===== src/rtl/mem_map_pkg.sv =====
// Shared memory-map constants, FSM state codes and bus payload types for the
// CPU-side memory bus controller.
package mem_map_pkg;

    localparam int unsigned ADDR_W    = 16;
    localparam int unsigned DATA_W    = 8;
    // Each window is 2**REGION_AW bytes; the upper address bits select the page.
    localparam int unsigned REGION_AW = 8;
    localparam int unsigned PAGE_W    = ADDR_W - REGION_AW;
    localparam int unsigned WC_W      = 4;
    localparam int unsigned MAX_WAIT  = (1 << WC_W) - 1;

    localparam logic [ADDR_W-1:0] ROM_BASE_DEF = 16'hFF00;
    localparam logic [ADDR_W-1:0] RAM_BASE_DEF = 16'h0000;
    localparam logic [DATA_W-1:0] ERR_DATA     = 8'hFF;

    typedef logic [2:0] bus_state_t;
    localparam bus_state_t ST_IDLE    = 3'd0;
    localparam bus_state_t ST_ROM_ACC = 3'd1;
    localparam bus_state_t ST_RAM_ACC = 3'd2;
    localparam bus_state_t ST_ERR     = 3'd3;
    localparam bus_state_t ST_ACK     = 3'd4;

    // One-hot region hit vector {hit_rom, hit_ram, hit_none}
    typedef logic [2:0] region_hit_t;
    localparam region_hit_t HIT_ROM  = 3'b100;
    localparam region_hit_t HIT_RAM  = 3'b010;
    localparam region_hit_t HIT_NONE = 3'b001;

    typedef struct packed {
        logic                 we;
        logic [REGION_AW-1:0] offs;
        logic [DATA_W-1:0]    wdata;
    } bus_req_t;

endpackage


===== src/rtl/mem_addr_decode.sv =====
// Combinational page decode of a CPU address into ROM / RAM / unmapped.
// ROM wins if both windows were ever configured onto the same page.
module mem_addr_decode
    import mem_map_pkg::*;
#(
    parameter logic [ADDR_W-1:0] ROM_BASE = ROM_BASE_DEF,
    parameter logic [ADDR_W-1:0] RAM_BASE = RAM_BASE_DEF
) (
    input  logic [PAGE_W-1:0] page_i,
    output region_hit_t       hit_c_o
);

    always_comb begin
        hit_c_o = HIT_NONE;
        if (page_i == ROM_BASE[ADDR_W-1:REGION_AW]) begin
            hit_c_o = HIT_ROM;
        end else if (page_i == RAM_BASE[ADDR_W-1:REGION_AW]) begin
            hit_c_o = HIT_RAM;
        end
    end

endmodule


===== src/rtl/mem_bus_ctrl.sv =====
// CPU-side memory bus controller: one byte access at a time to async ROM/RAM
// with programmable wait states, registered read data and one-cycle ack.
module mem_bus_ctrl
    import mem_map_pkg::*;
#(
    parameter int unsigned       ROM_WAIT = 2,
    parameter int unsigned       RAM_WAIT = 1,
    parameter logic [ADDR_W-1:0] ROM_BASE = ROM_BASE_DEF,
    parameter logic [ADDR_W-1:0] RAM_BASE = RAM_BASE_DEF
) (
    input  logic                 clk,
    input  logic                 reset_n,
    input  logic                 cpu_req,
    input  logic                 cpu_we,
    input  logic [ADDR_W-1:0]    cpu_addr,
    input  logic [DATA_W-1:0]    cpu_wdata,
    output logic [DATA_W-1:0]    cpu_rdata,
    output logic                 cpu_ack,
    output logic                 bus_err,
    output logic                 rom_sel,
    output logic [REGION_AW-1:0] rom_a,
    input  logic [DATA_W-1:0]    rom_dout,
    output logic                 ram_sel,
    output logic                 ram_we,
    output logic [REGION_AW-1:0] ram_a,
    output logic [DATA_W-1:0]    ram_din,
    input  logic [DATA_W-1:0]    ram_dout
);

    // Wait counts must fit the 4-bit counter; windows must be page aligned.
    if (ROM_WAIT > MAX_WAIT) begin : g_rom_wait_chk
        $error("ROM_WAIT exceeds the wait counter range");
    end
    if (RAM_WAIT > MAX_WAIT) begin : g_ram_wait_chk
        $error("RAM_WAIT exceeds the wait counter range");
    end
    if (ROM_BASE[REGION_AW-1:0] != '0) begin : g_rom_base_chk
        $error("ROM_BASE is not window aligned");
    end
    if (RAM_BASE[REGION_AW-1:0] != '0) begin : g_ram_base_chk
        $error("RAM_BASE is not window aligned");
    end

    region_hit_t       hit;
    bus_state_t        state_q, state_d;
    logic [WC_W-1:0]   wc_q, wc_d;
    bus_req_t          req_q, req_d;
    logic [DATA_W-1:0] rdata_q, rdata_d;
    logic              rom_sel_q, rom_sel_d;
    logic              ram_sel_q, ram_sel_d;
    logic              ram_we_q, ram_we_d;
    logic              ack_q, ack_d;
    logic              err_q, err_d;

    mem_addr_decode #(
        .ROM_BASE (ROM_BASE),
        .RAM_BASE (RAM_BASE)
    ) u_decode (
        .page_i  (cpu_addr[ADDR_W-1:REGION_AW]),
        .hit_c_o (hit)
    );

    // State, wait counter and request/data registers
    always_ff @(posedge clk) begin
        if (!reset_n) begin
            state_q   <= ST_IDLE;
            wc_q      <= '0;
            req_q     <= '0;
            rdata_q   <= '0;
            rom_sel_q <= 1'b0;
            ram_sel_q <= 1'b0;
            ram_we_q  <= 1'b0;
            ack_q     <= 1'b0;
            err_q     <= 1'b0;
        end else begin
            state_q   <= state_d;
            wc_q      <= wc_d;
            req_q     <= req_d;
            rdata_q   <= rdata_d;
            rom_sel_q <= rom_sel_d;
            ram_sel_q <= ram_sel_d;
            ram_we_q  <= ram_we_d;
            ack_q     <= ack_d;
            err_q     <= err_d;
        end
    end

    // Next state; strobes are decoded from the next state so they register cleanly
    always_comb begin
        state_d = state_q;
        wc_d    = wc_q;
        req_d   = req_q;
        rdata_d = rdata_q;

        case (state_q)
            ST_IDLE: begin
                if (cpu_req) begin
                    req_d.we    = cpu_we;
                    req_d.offs  = cpu_addr[REGION_AW-1:0];
                    req_d.wdata = cpu_wdata;
                    case (hit)
                        HIT_ROM: begin
                            if (cpu_we) begin
                                state_d = ST_ERR;
                            end else begin
                                state_d = ST_ROM_ACC;
                                wc_d    = WC_W'(ROM_WAIT);
                            end
                        end
                        HIT_RAM: begin
                            state_d = ST_RAM_ACC;
                            wc_d    = WC_W'(RAM_WAIT);
                        end
                        default: state_d = ST_ERR;
                    endcase
                end
            end
            ST_ROM_ACC: begin
                if (wc_q == '0) begin
                    state_d = ST_ACK;
                    rdata_d = rom_dout;
                end else begin
                    wc_d = wc_q - WC_W'(1);
                end
            end
            ST_RAM_ACC: begin
                if (wc_q == '0) begin
                    state_d = ST_ACK;
                    if (!req_q.we) begin
                        rdata_d = ram_dout;
                    end
                end else begin
                    wc_d = wc_q - WC_W'(1);
                end
            end
            ST_ERR: begin
                state_d = ST_ACK;
                if (!req_q.we) begin
                    rdata_d = ERR_DATA;
                end
            end
            ST_ACK:  state_d = ST_IDLE;
            default: state_d = ST_IDLE;
        endcase

        rom_sel_d = (state_d == ST_ROM_ACC);
        ram_sel_d = (state_d == ST_RAM_ACC);
        ram_we_d  = ram_sel_d && req_d.we && (wc_d == '0);
        ack_d     = (state_d == ST_ACK);
        err_d     = (state_q == ST_ERR);
    end

    assign cpu_rdata = rdata_q;
    assign cpu_ack   = ack_q;
    assign bus_err   = err_q;
    assign rom_sel   = rom_sel_q;
    assign rom_a     = req_q.offs;
    assign ram_sel   = ram_sel_q;
    assign ram_we    = ram_we_q;
    assign ram_a     = req_q.offs;
    assign ram_din   = req_q.wdata;

endmodule


===== config.mk =====
export PLATFORM = ihp-sg13g2
export DESIGN_NAME = mem_bus_ctrl
export DESIGN_NICKNAME = d
export VERILOG_FILES = /design/src/rtl/mem_map_pkg.sv /design/src/rtl/mem_addr_decode.sv /design/src/rtl/mem_bus_ctrl.sv
export SDC_FILE = /design/constraint.sdc
export NUM_CORES = 1
export LEC_CHECK = 0
export BUFFER_PORTS_ARGS = -buffer_cell sg13g2_buf_2
export CAP_MARGIN = 30
export CORE_MARGIN = 30
export CORE_UTILIZATION = 51
export CTS_CLUSTER_DIAMETER = 100
export DETAILED_ROUTE_END_ITERATION = 8
export GPL_TIMING_DRIVEN = 0
export PLACE_DENSITY_LB_ADDON = 0.15
export SLEW_MARGIN = 20
export SYNTH_ARGS = -nofsm -noshare
export SYNTH_HDL_FRONTEND = slang
export SYNTH_SLANG_ARGS = --single-unit

===== constraint.sdc =====
create_clock -name clk -period 1.4 [get_ports clk]
set_clock_uncertainty 0.15 [all_clocks]
set_input_delay 0.21 -clock clk [delete_from_list [all_inputs] [get_ports clk]]
set_output_delay 0.21 -clock clk [all_outputs]
set_load 0.1 [all_outputs]

==> results of run 1 <==
[metrics by stage]
step	instances	instance area, sq um	utilization, %	setup TNS [ps]
2_1_floorplan	282	3960	-	-53.9
3_5_place_dp	378	4800	68.0	-2110
6_report	401	5100	72.2	0
5_1_grt	401	5100	72.2	0
4_1_cts	394	4980	70.5	0
3_3_place_gp	362	4680	66.3	-177
[where the power goes]
| group | total (mW) | switching (mW) | internal [mW] |
|---|---|---|---|
| combinational | 0.687 | 0.469 | 0.217 |
| sequential | 1.51 | 0.0251 | 1.48 |
| clock | 0.478 | 0.234 | 0.244 |
| total | 2.67 | 0.729 | 1.94 |
[Yosys cell counts, types with 2 or more instances]
library cell   n  area, sq um
dfrbpq_1      36         1760
buf_1         32          232
a21oi_1       31          281
nand2_1       31          225
o21ai_1       23          209
nand3_1       19          172
inv_1         14         76.2
nand2b_1      12          109
nor2_1         7         50.8
and2_1         5         45.4
nor4_2         4         87.1
a22oi_1        3         32.5
buf_8          3         70.8
nor3_1         3         27.2
buf_2          2         18.1
nand4_1        2         21.8
nor2_2         2         21.8
nor2b_1        2         18.1
nor3_2         2         32.7
nor4_1         2         21.8
[state kept, by name (all words and copies together) (netlist names), 2 cells and up]
| name | cells |
|---|---|
| wc_q | 4 |
| ram_a | 8 |
| state_q | 2 |
| ram_din | 8 |
| cpu_rdata | 8 |
[routing by layer]
layer | vias to the layer above | GRT usage [%]
Metal2 | 879 | 14.9
Metal1 | 1107 | -
Metal4 | 0 | 0
Metal5 | - | 0
Metal3 | 46 | 8.17
[what timing repair did]
action	CTS	global route
hold buffers	0	3
setup endpoints to repair	9	19
pin swaps	3	6
endpoints found under the hold margin	0	3
resized for setup	4	12
setup buffers	3	5
[layout make-up]
type                       count  area (sq um)  share of cell area, %
inverter                      14          78.0                   1.53
sequential                    36          1770                   34.7
buffer                        38           372                   7.29
clock inverter                 4          21.8                  0.427
tie                           36           261                   5.12
clock buffer                   9           131                   2.56
timing repair buffer         107           985                   19.3
multi-input combinational    157          1480                   29.0
[cells by family after synthesis]
logic type / after synthesis
AOI/OAI and AO/OA: 60
xor gates and xnor gates: 1
buffers and inverters: 53
DFF: 36
muxes: 1
other: 1
and+or+nand+nor: 95
[worst min-delay path, stage by stage]
cell and delay [ps]:
buf_2 60, nand3_1 30, a21oi_1 50
[final timing paths]
kind / endpoint / slack [ps] / start
worst min register to register: ram_din[1] / 150 / ram_din[1]
worst max register to register: cpu_rdata[4] / 70 / wc_q[1]
worst max-delay path: cpu_rdata[4] / 70 / wc_q[1]
worst min-delay path: ram_a[2] / 10 / cpu_addr[2]
==> run metrics, run 1 <==
Relative slew margins=90.8%; Primary FF master, synth=dfrbpq_1; via-per-instance ratio=5.07; commonest non-fill, non-tap cell in the layout=buf_2; Initial DRC Count=108; Gate Count Post-Synth=247; crit end category=flop; Metal2 Wirelength=5.16 mm; largest net degree at the start of global routing=9; Final setup viols=0; critical path peak fanout=8; Clock Tree Buf Depth=2; vias in the first global route=1933; TAP cells=0; combinational family with the most area after synthesis=simple AND/OR/NAND/NOR gates; GRT Total Usage=5.58%; crit-path leading delay family=simple AND/OR/NAND/NOR gates; DR vias=2032; Residual DRC=0; critical path class=flop to flop; RSZ-0062 raised after global routing=no; Worst Tran Pin Value=230 ps; final wirelength=8.96 mm; max-cap violation count=0; total grt overflow=0; WP depth=9; crit-path cells=or2_1 > buf_4 > nor3_2 > o21ai_1 > a21oi_2 > buf_8 > buf_4 > nand2b_1 > a21oi_2; fin crit share=94.9%; I/O pins=81; Root Buffer=buf_4; Metal3 routed WL=3.60 mm; Die W=145 microns; Seq/Total Area, Yosys=47.6%; Hold/Removal Path Class=primary input to flop; area delta synth->final=37.8%; TritonCTS clock tree=done; Final #Nets=443; hold depth=3; buffers added on ports=80; worst path bufs/invs=3; Die Area=21100 sq um; Synth cell types=32; CP max-delay cell=dfrbpq_2; Final ANT Viol Nets=0; Pre-antenna DRT Iters=4; Core Region=7070 sq um; antenna violations before repair=0; final worst slack=70.8 ps; Arrival @ worst endpoint=1280 ps; Max stage delay on crit path=200 ps; Final Hold Fails=0; DP Worst Slack=-209 ps; post-route minimum period=1330 ps; Total Power=2.67 mW; Clock Latency Late Sink=220 ps; Final Max Tran Viols=0; CTS Buf Count=9; first-pass GRT wire length=13.1 mm; hold slack=10.9 ps; Compound-Gate Fraction of Synth Area=15.2%; FP Rows=22; Worst-path clk slew=40 ps; Top Layer Used=Metal4; Layout fillers=377; share of post-route cells with drive strength above 1=29.9%; xor and xnor area share after synthesis=0.392%; Simple-Gate Fraction of Synth Area=23.7%; DP HPWL=7.39 mm; effective utilization at floorplan=52.4%; Lkg Pwr=147 nW; CTS sink count=36; WL per Instance=22.4 microns; fmax=752 MHz; post-synthesis mux area share=0.490%; syn_area_per_cell=15.0 sq um; max-fanout violation count=0; Syn Std Cell Area=3700 sq um; yosys warns=1; gp weighted congestion=0.537; CP required=1350 ps; Metal4 wire len=205 microns; status=finished clean; Max IR drop VDD=0.00360 V; Setup crit start kind=flop; flops & latches, synth=36; Ant. Diodes=0; most frequent cells in the layout=buf_2 (85), buf_1 (48), tiehi (36); die outline height=145 microns; R2R cell count=9; PD cells=524 nW/um^2; H-tree level count=3
(Power assumes the default switching activity.)
==> run 2: changes to the inputs <==
--- a/config.mk
+++ b/config.mk
@@ -12,7 +12,9 @@
 export CTS_CLUSTER_DIAMETER = 100
 export DETAILED_ROUTE_END_ITERATION = 8
 export GPL_TIMING_DRIVEN = 0
-export PLACE_DENSITY_LB_ADDON = 0.15
+export PLACE_DENSITY = 0.88
+export RECOVER_POWER = 25
+export SKIP_LAST_GASP = 1
 export SLEW_MARGIN = 20
 export SYNTH_ARGS = -nofsm -noshare
 export SYNTH_HDL_FRONTEND = slang
==> run metrics, run 2 (synthesis results as in run 1) <==
WL per Instance=22.9 microns; DP Worst Slack=-186 ps; final non-filler cell total=417; CP max-delay cell=nand3_1; max-cap violation count=0; Hold/Removal Path Class=primary input to flop; Metal2 Wirelength=5.26 mm; PD cells=529 nW/um^2; crit-path cells=buf_2 > nor4_2 > nand3_1 > and3_1 > a221oi_1 > nand4_1 > nor4_2; Final setup viols=1; Clock Tree Buf Depth=2; effective utilization at floorplan=52.4%; largest net degree at the start of global routing=9; critical path class=primary input to flop; Die Area=21100 sq um; Final Hold Fails=0; FP Rows=22; gp weighted congestion=0.560; switch share=27.8%; total grt overflow=0; fmax=699 MHz; Final #Nets=456; final worst slack=-30.3 ps; Clk network pwr share=19.2%; Relative slew margins=81.8%; DR vias=2064; post-route minimum period=1430 ps; CTS sink count=36; Pint=1.97 mW; sequential share of power=55.0%; DP HPWL=7.69 mm; first-pass GRT wire length=14.0 mm; most frequent CP cell=nor4_2; TAP cells=0; via-per-instance ratio=4.95; Residual DRC=0; share of post-route cells with drive strength above 1=24.9%; Layout fillers=355; Lkg Pwr=146 nW; placed insts=378; Total Power=2.74 mW; I/O pins=81; area delta synth->final=39.7%; net switching power figure=0.761 mW; fin crit share=102%; R2R cell count=7; Metal3 routed WL=3.79 mm; final wirelength=9.53 mm; Worst-path clk slew=40 ps; Worst Tran Pin Value=456 ps; CP required=1330 ps; antenna violations before repair=0; Ant. Diodes=0; max-fanout violation count=0; Core Region=7070 sq um; Max IR drop VDD=0.00379 V; Setup crit start kind=primary input; GRT Total Usage=5.98%; area post-placement=4800 sq um; H-tree level count=3; R2R setup slack=20 ps; vias in the first global route=2003; Metal4 wire len=484 microns; most frequent cells in the layout=buf_1 (78), buf_2 (72), tiehi (36); Max stage delay on crit path=210 ps; failing checks=negative setup slack; post-layout instance area=5170 sq um; buffers added on ports=80; hold slack=17.1 ps; die outline height=145 microns; Arrival @ worst endpoint=1360 ps; status=finished, violations left; combinational fraction of design power=25.8%; Die W=145 microns; CTS Buf Count=9; Root Buffer=buf_4; Final Max Tran Viols=0; crit end category=flop; hold depth=3; Initial DRC Count=161; commonest non-fill, non-tap cell in the layout=buf_1; TritonCTS clock tree=done; Pre-antenna DRT Iters=4; Clock Latency Late Sink=230 ps; Final ANT Viol Nets=0; critical path peak fanout=4
run 2: cell count changes in the layout (fill, tap and decap cells not counted), moves of 2 or more:
cell / previous run / this run
buf_1: 48 / 78
buf_2: 85 / 72
buf_4: 14 / 11
dlygate4sd3_1: 3 / 5
run 2: final cells by class:
type                       instances  area, sq um  share of cell area, %
clock buffer                      12          152                   2.95
inverter                          14         78.0                   1.51
tie                               36          261                   5.05
buffer                            36          303                   5.86
timing repair buffer             122         1100                   21.3
sequential                        36         1770                   34.2
multi-input combinational        157         1490                   28.7
clock inverter                     4         21.8                  0.421
run 2: metal layers:
metal,vias to the layer above,global-route usage [%],part of all wire (%)
Metal1,1131,-,-
Metal2,876,15.9,55
Metal3,57,8.83,40
Metal4,0,0.0211,5.1
Metal5,-,0,0
run 2: what timing repair did:
item	CTS	global route
gates resized for setup	10	9
hold endpoints to repair	1	4
setup buffers	11	13
pin swaps	4	8
endpoints found under the setup margin	18	19
hold buffers	1	4
run 2: stage by stage:
| stage | setup TNS, ps | util (%) |
|---|---|---|
| 2_1_floorplan | -53.9 | - |
| 3_3_place_gp | -130 | 66.3 |
| 3_5_place_dp | -2200 | 68.0 |
| 4_1_cts | 0 | 72.3 |
| 5_1_grt | -74.5 | 73.2 |
| 6_report | -30.3 | 73.2 |
run 2: final timing paths:
kind,start,endpoint
setup / recovery,cpu_addr[12],ram_we
hold / removal,cpu_addr[2],ram_a[2]
setup reg to reg,state_q[1],ram_we
hold reg to reg,ram_din[7],ram_din[7]
run 2: critical path: cells and delay by family:
| family | cells | cell delay, ps |
|---|---|---|
| simple gates | 5 | 880 |
| buf+inv | 1 | 70 |
| compound gates | 1 | 200 |
run 2: power by group through the flow:
stage                     combinational (mW)  sequential [mW]  clock [mW]
final                                  0.706             1.51       0.525
after global routing                   0.753             1.51       0.576
after CTS                              0.707             1.50       0.533
after detailed placement               0.672             1.52           0
after global placement                 0.644             1.52           0
after floorplan                        0.404             1.61           0
==> run 3: changes to the inputs <==
--- a/config.mk
+++ b/config.mk
@@ -7,6 +7,7 @@
 export LEC_CHECK = 0
 export BUFFER_PORTS_ARGS = -buffer_cell sg13g2_buf_2
 export CAP_MARGIN = 30
+export CORE_ASPECT_RATIO = 1.1
 export CORE_MARGIN = 30
 export CORE_UTILIZATION = 51
 export CTS_CLUSTER_DIAMETER = 100
==> run metrics, run 3 (synthesis results as in run 1) <==
crit-path cells=buf_1 > xnor2_1 > nor4_1 > a221oi_1 > nand4_1 > nor4_2; RR Startpoint=state_q[1]; critical path class=flop to flop; Layout fillers=343; Max stage delay on crit path=220 ps; commonest non-fill, non-tap cell in the layout=buf_2; WP depth=6; fmax=727 MHz; Final ANT Viol Nets=0; setup TNS=0 ps; largest net degree at the start of global routing=9; DP Worst Slack=-193 ps; Final Hold Fails=0; Pre-antenna DRT Iters=4; H-tree level count=3; CP max-delay cell=dfrbpq_2; I/O pins=81; Sequential cell area=1770 sq um; post-layout instance area=5160 sq um; via-per-instance ratio=5.27; critical path peak fanout=4; R2R cell count=6; FP Rows=23; DR vias=2172; Setup crit start kind=flop; final worst slack=24.0 ps; CTS sink count=36; total grt overflow=0; WL per Instance=24.7 microns; Residual DRC=0; Hold EP=ram_din[1]; Root Buffer=buf_4; Clock Latency Late Sink=220 ps; TritonCTS clock tree=done; share of post-route cells with drive strength above 1=28.9%; Relative slew margins=90.9%; Hold/Removal Path Class=primary input to flop; hold_sp=cpu_wdata[1]; Total Power=2.75 mW; Final Max Tran Viols=0; hold slack=18.4 ps; Die W=141 microns; Arrival @ worst endpoint=1310 ps; fin crit share=98.3%; crit end category=flop; gp weighted congestion=0.560; Ant. Diodes=0; RSZ-0062 raised after global routing=yes; RR Endpoint=ram_we; status=finished clean; max-cap violation count=0; GRT Total Usage=6.31%; Worst Tran Pin Value=228 ps; Clock Tree Buf Depth=2; Initial DRC Count=137; Final #Nets=451; TAP cells=0; first-pass GRT wire length=14.4 mm; post-route core utilization=73.6%; area post-placement=4800 sq um; DP HPWL=7.90 mm; area of the multi-input gates=1480 sq um; die outline height=149 microns; max-fanout violation count=0; Core Region=7010 sq um; most frequent cells in the layout=buf_2 (87), buf_1 (61), tiehi (36); Lkg Pwr=145 nW; crit-path leading delay family=simple AND/OR/NAND/NOR gates; hold depth=3; antenna violations before repair=0; area delta synth->final=39.4%; Worst-path clk slew=50 ps; CTS Buf Count=9; Die Area=21100 sq um; final non-filler cell total=412; vias in the first global route=2080; worst path bufs/invs=1; final wirelength=10.2 mm; buffers added on ports=80; CP required=1330 ps; PD cells=532 nW/um^2; Max IR drop VDD=0.00809 V; placed insts=378; post-route minimum period=1380 ps; Final setup viols=0; R2R setup slack=20 ps; effective utilization at floorplan=52.8%; hold-fix buffer count after cts=0
==> run 3: cell types whose count changed in the layout (fill, tap and decap cells not counted), sizes merged <==
cell,before,now
dlygate4sd3,5,0
==> run 3: worst max-delay path by stage <==
stage	from	endpoint	slack [ps]
after floorplan	cpu_ack	ram_we	-50
after global placement	state_q[0]	ram_we	-160
after detailed placement	state_q[0]	ram_a[4]	-190
after CTS	cpu_ack	ram_a[4]	-8
after global routing	state_q[1]	ram_we	-30
final	state_q[1]	ram_we	20
==> run 3: worst min-delay path, stage by stage <==
cell and delay (ps):
buf_2 60, nand3_1 30, a21oi_1 50
==> run 3: layout make-up <==
class                   instances  share of cell area, %
plain buffers                  36                   5.87
clock buffers                  12                   2.95
clock inverters                 4                  0.422
inverters                      14                   1.48
multi-input cells             157                   28.6
flip-flops and latches         36                   34.3
tie cells                      36                   5.06
repair buffers                117                   21.3
==> run 3: routing by layer <==
| layer | track usage (%) | wire [microns] | vias to the layer above |
|---|---|---|---|
| Metal1 | - | - | 1128 |
| Metal2 | 16.3 | 5230 | 959 |
| Metal3 | 9.66 | 4490 | 85 |
| Metal4 | 0 | 443 | 0 |
| Metal5 | 0 | 0 | - |
==> run 3: where the power goes <==
group | switching [mW] | internal (mW) | total, mW
clock network | 0.260 | 0.268 | 0.528
logic | 0.484 | 0.227 | 0.711
registers | 0.0275 | 1.48 | 1.51
total | 0.771 | 1.98 | 2.75
==> run 3: timing repair <==
item	CTS	global route
setup endpoints to repair	18	19
setup buffers	4	17
pin swaps	6	9
resized for setup	13	11
hold endpoints to repair	0	0
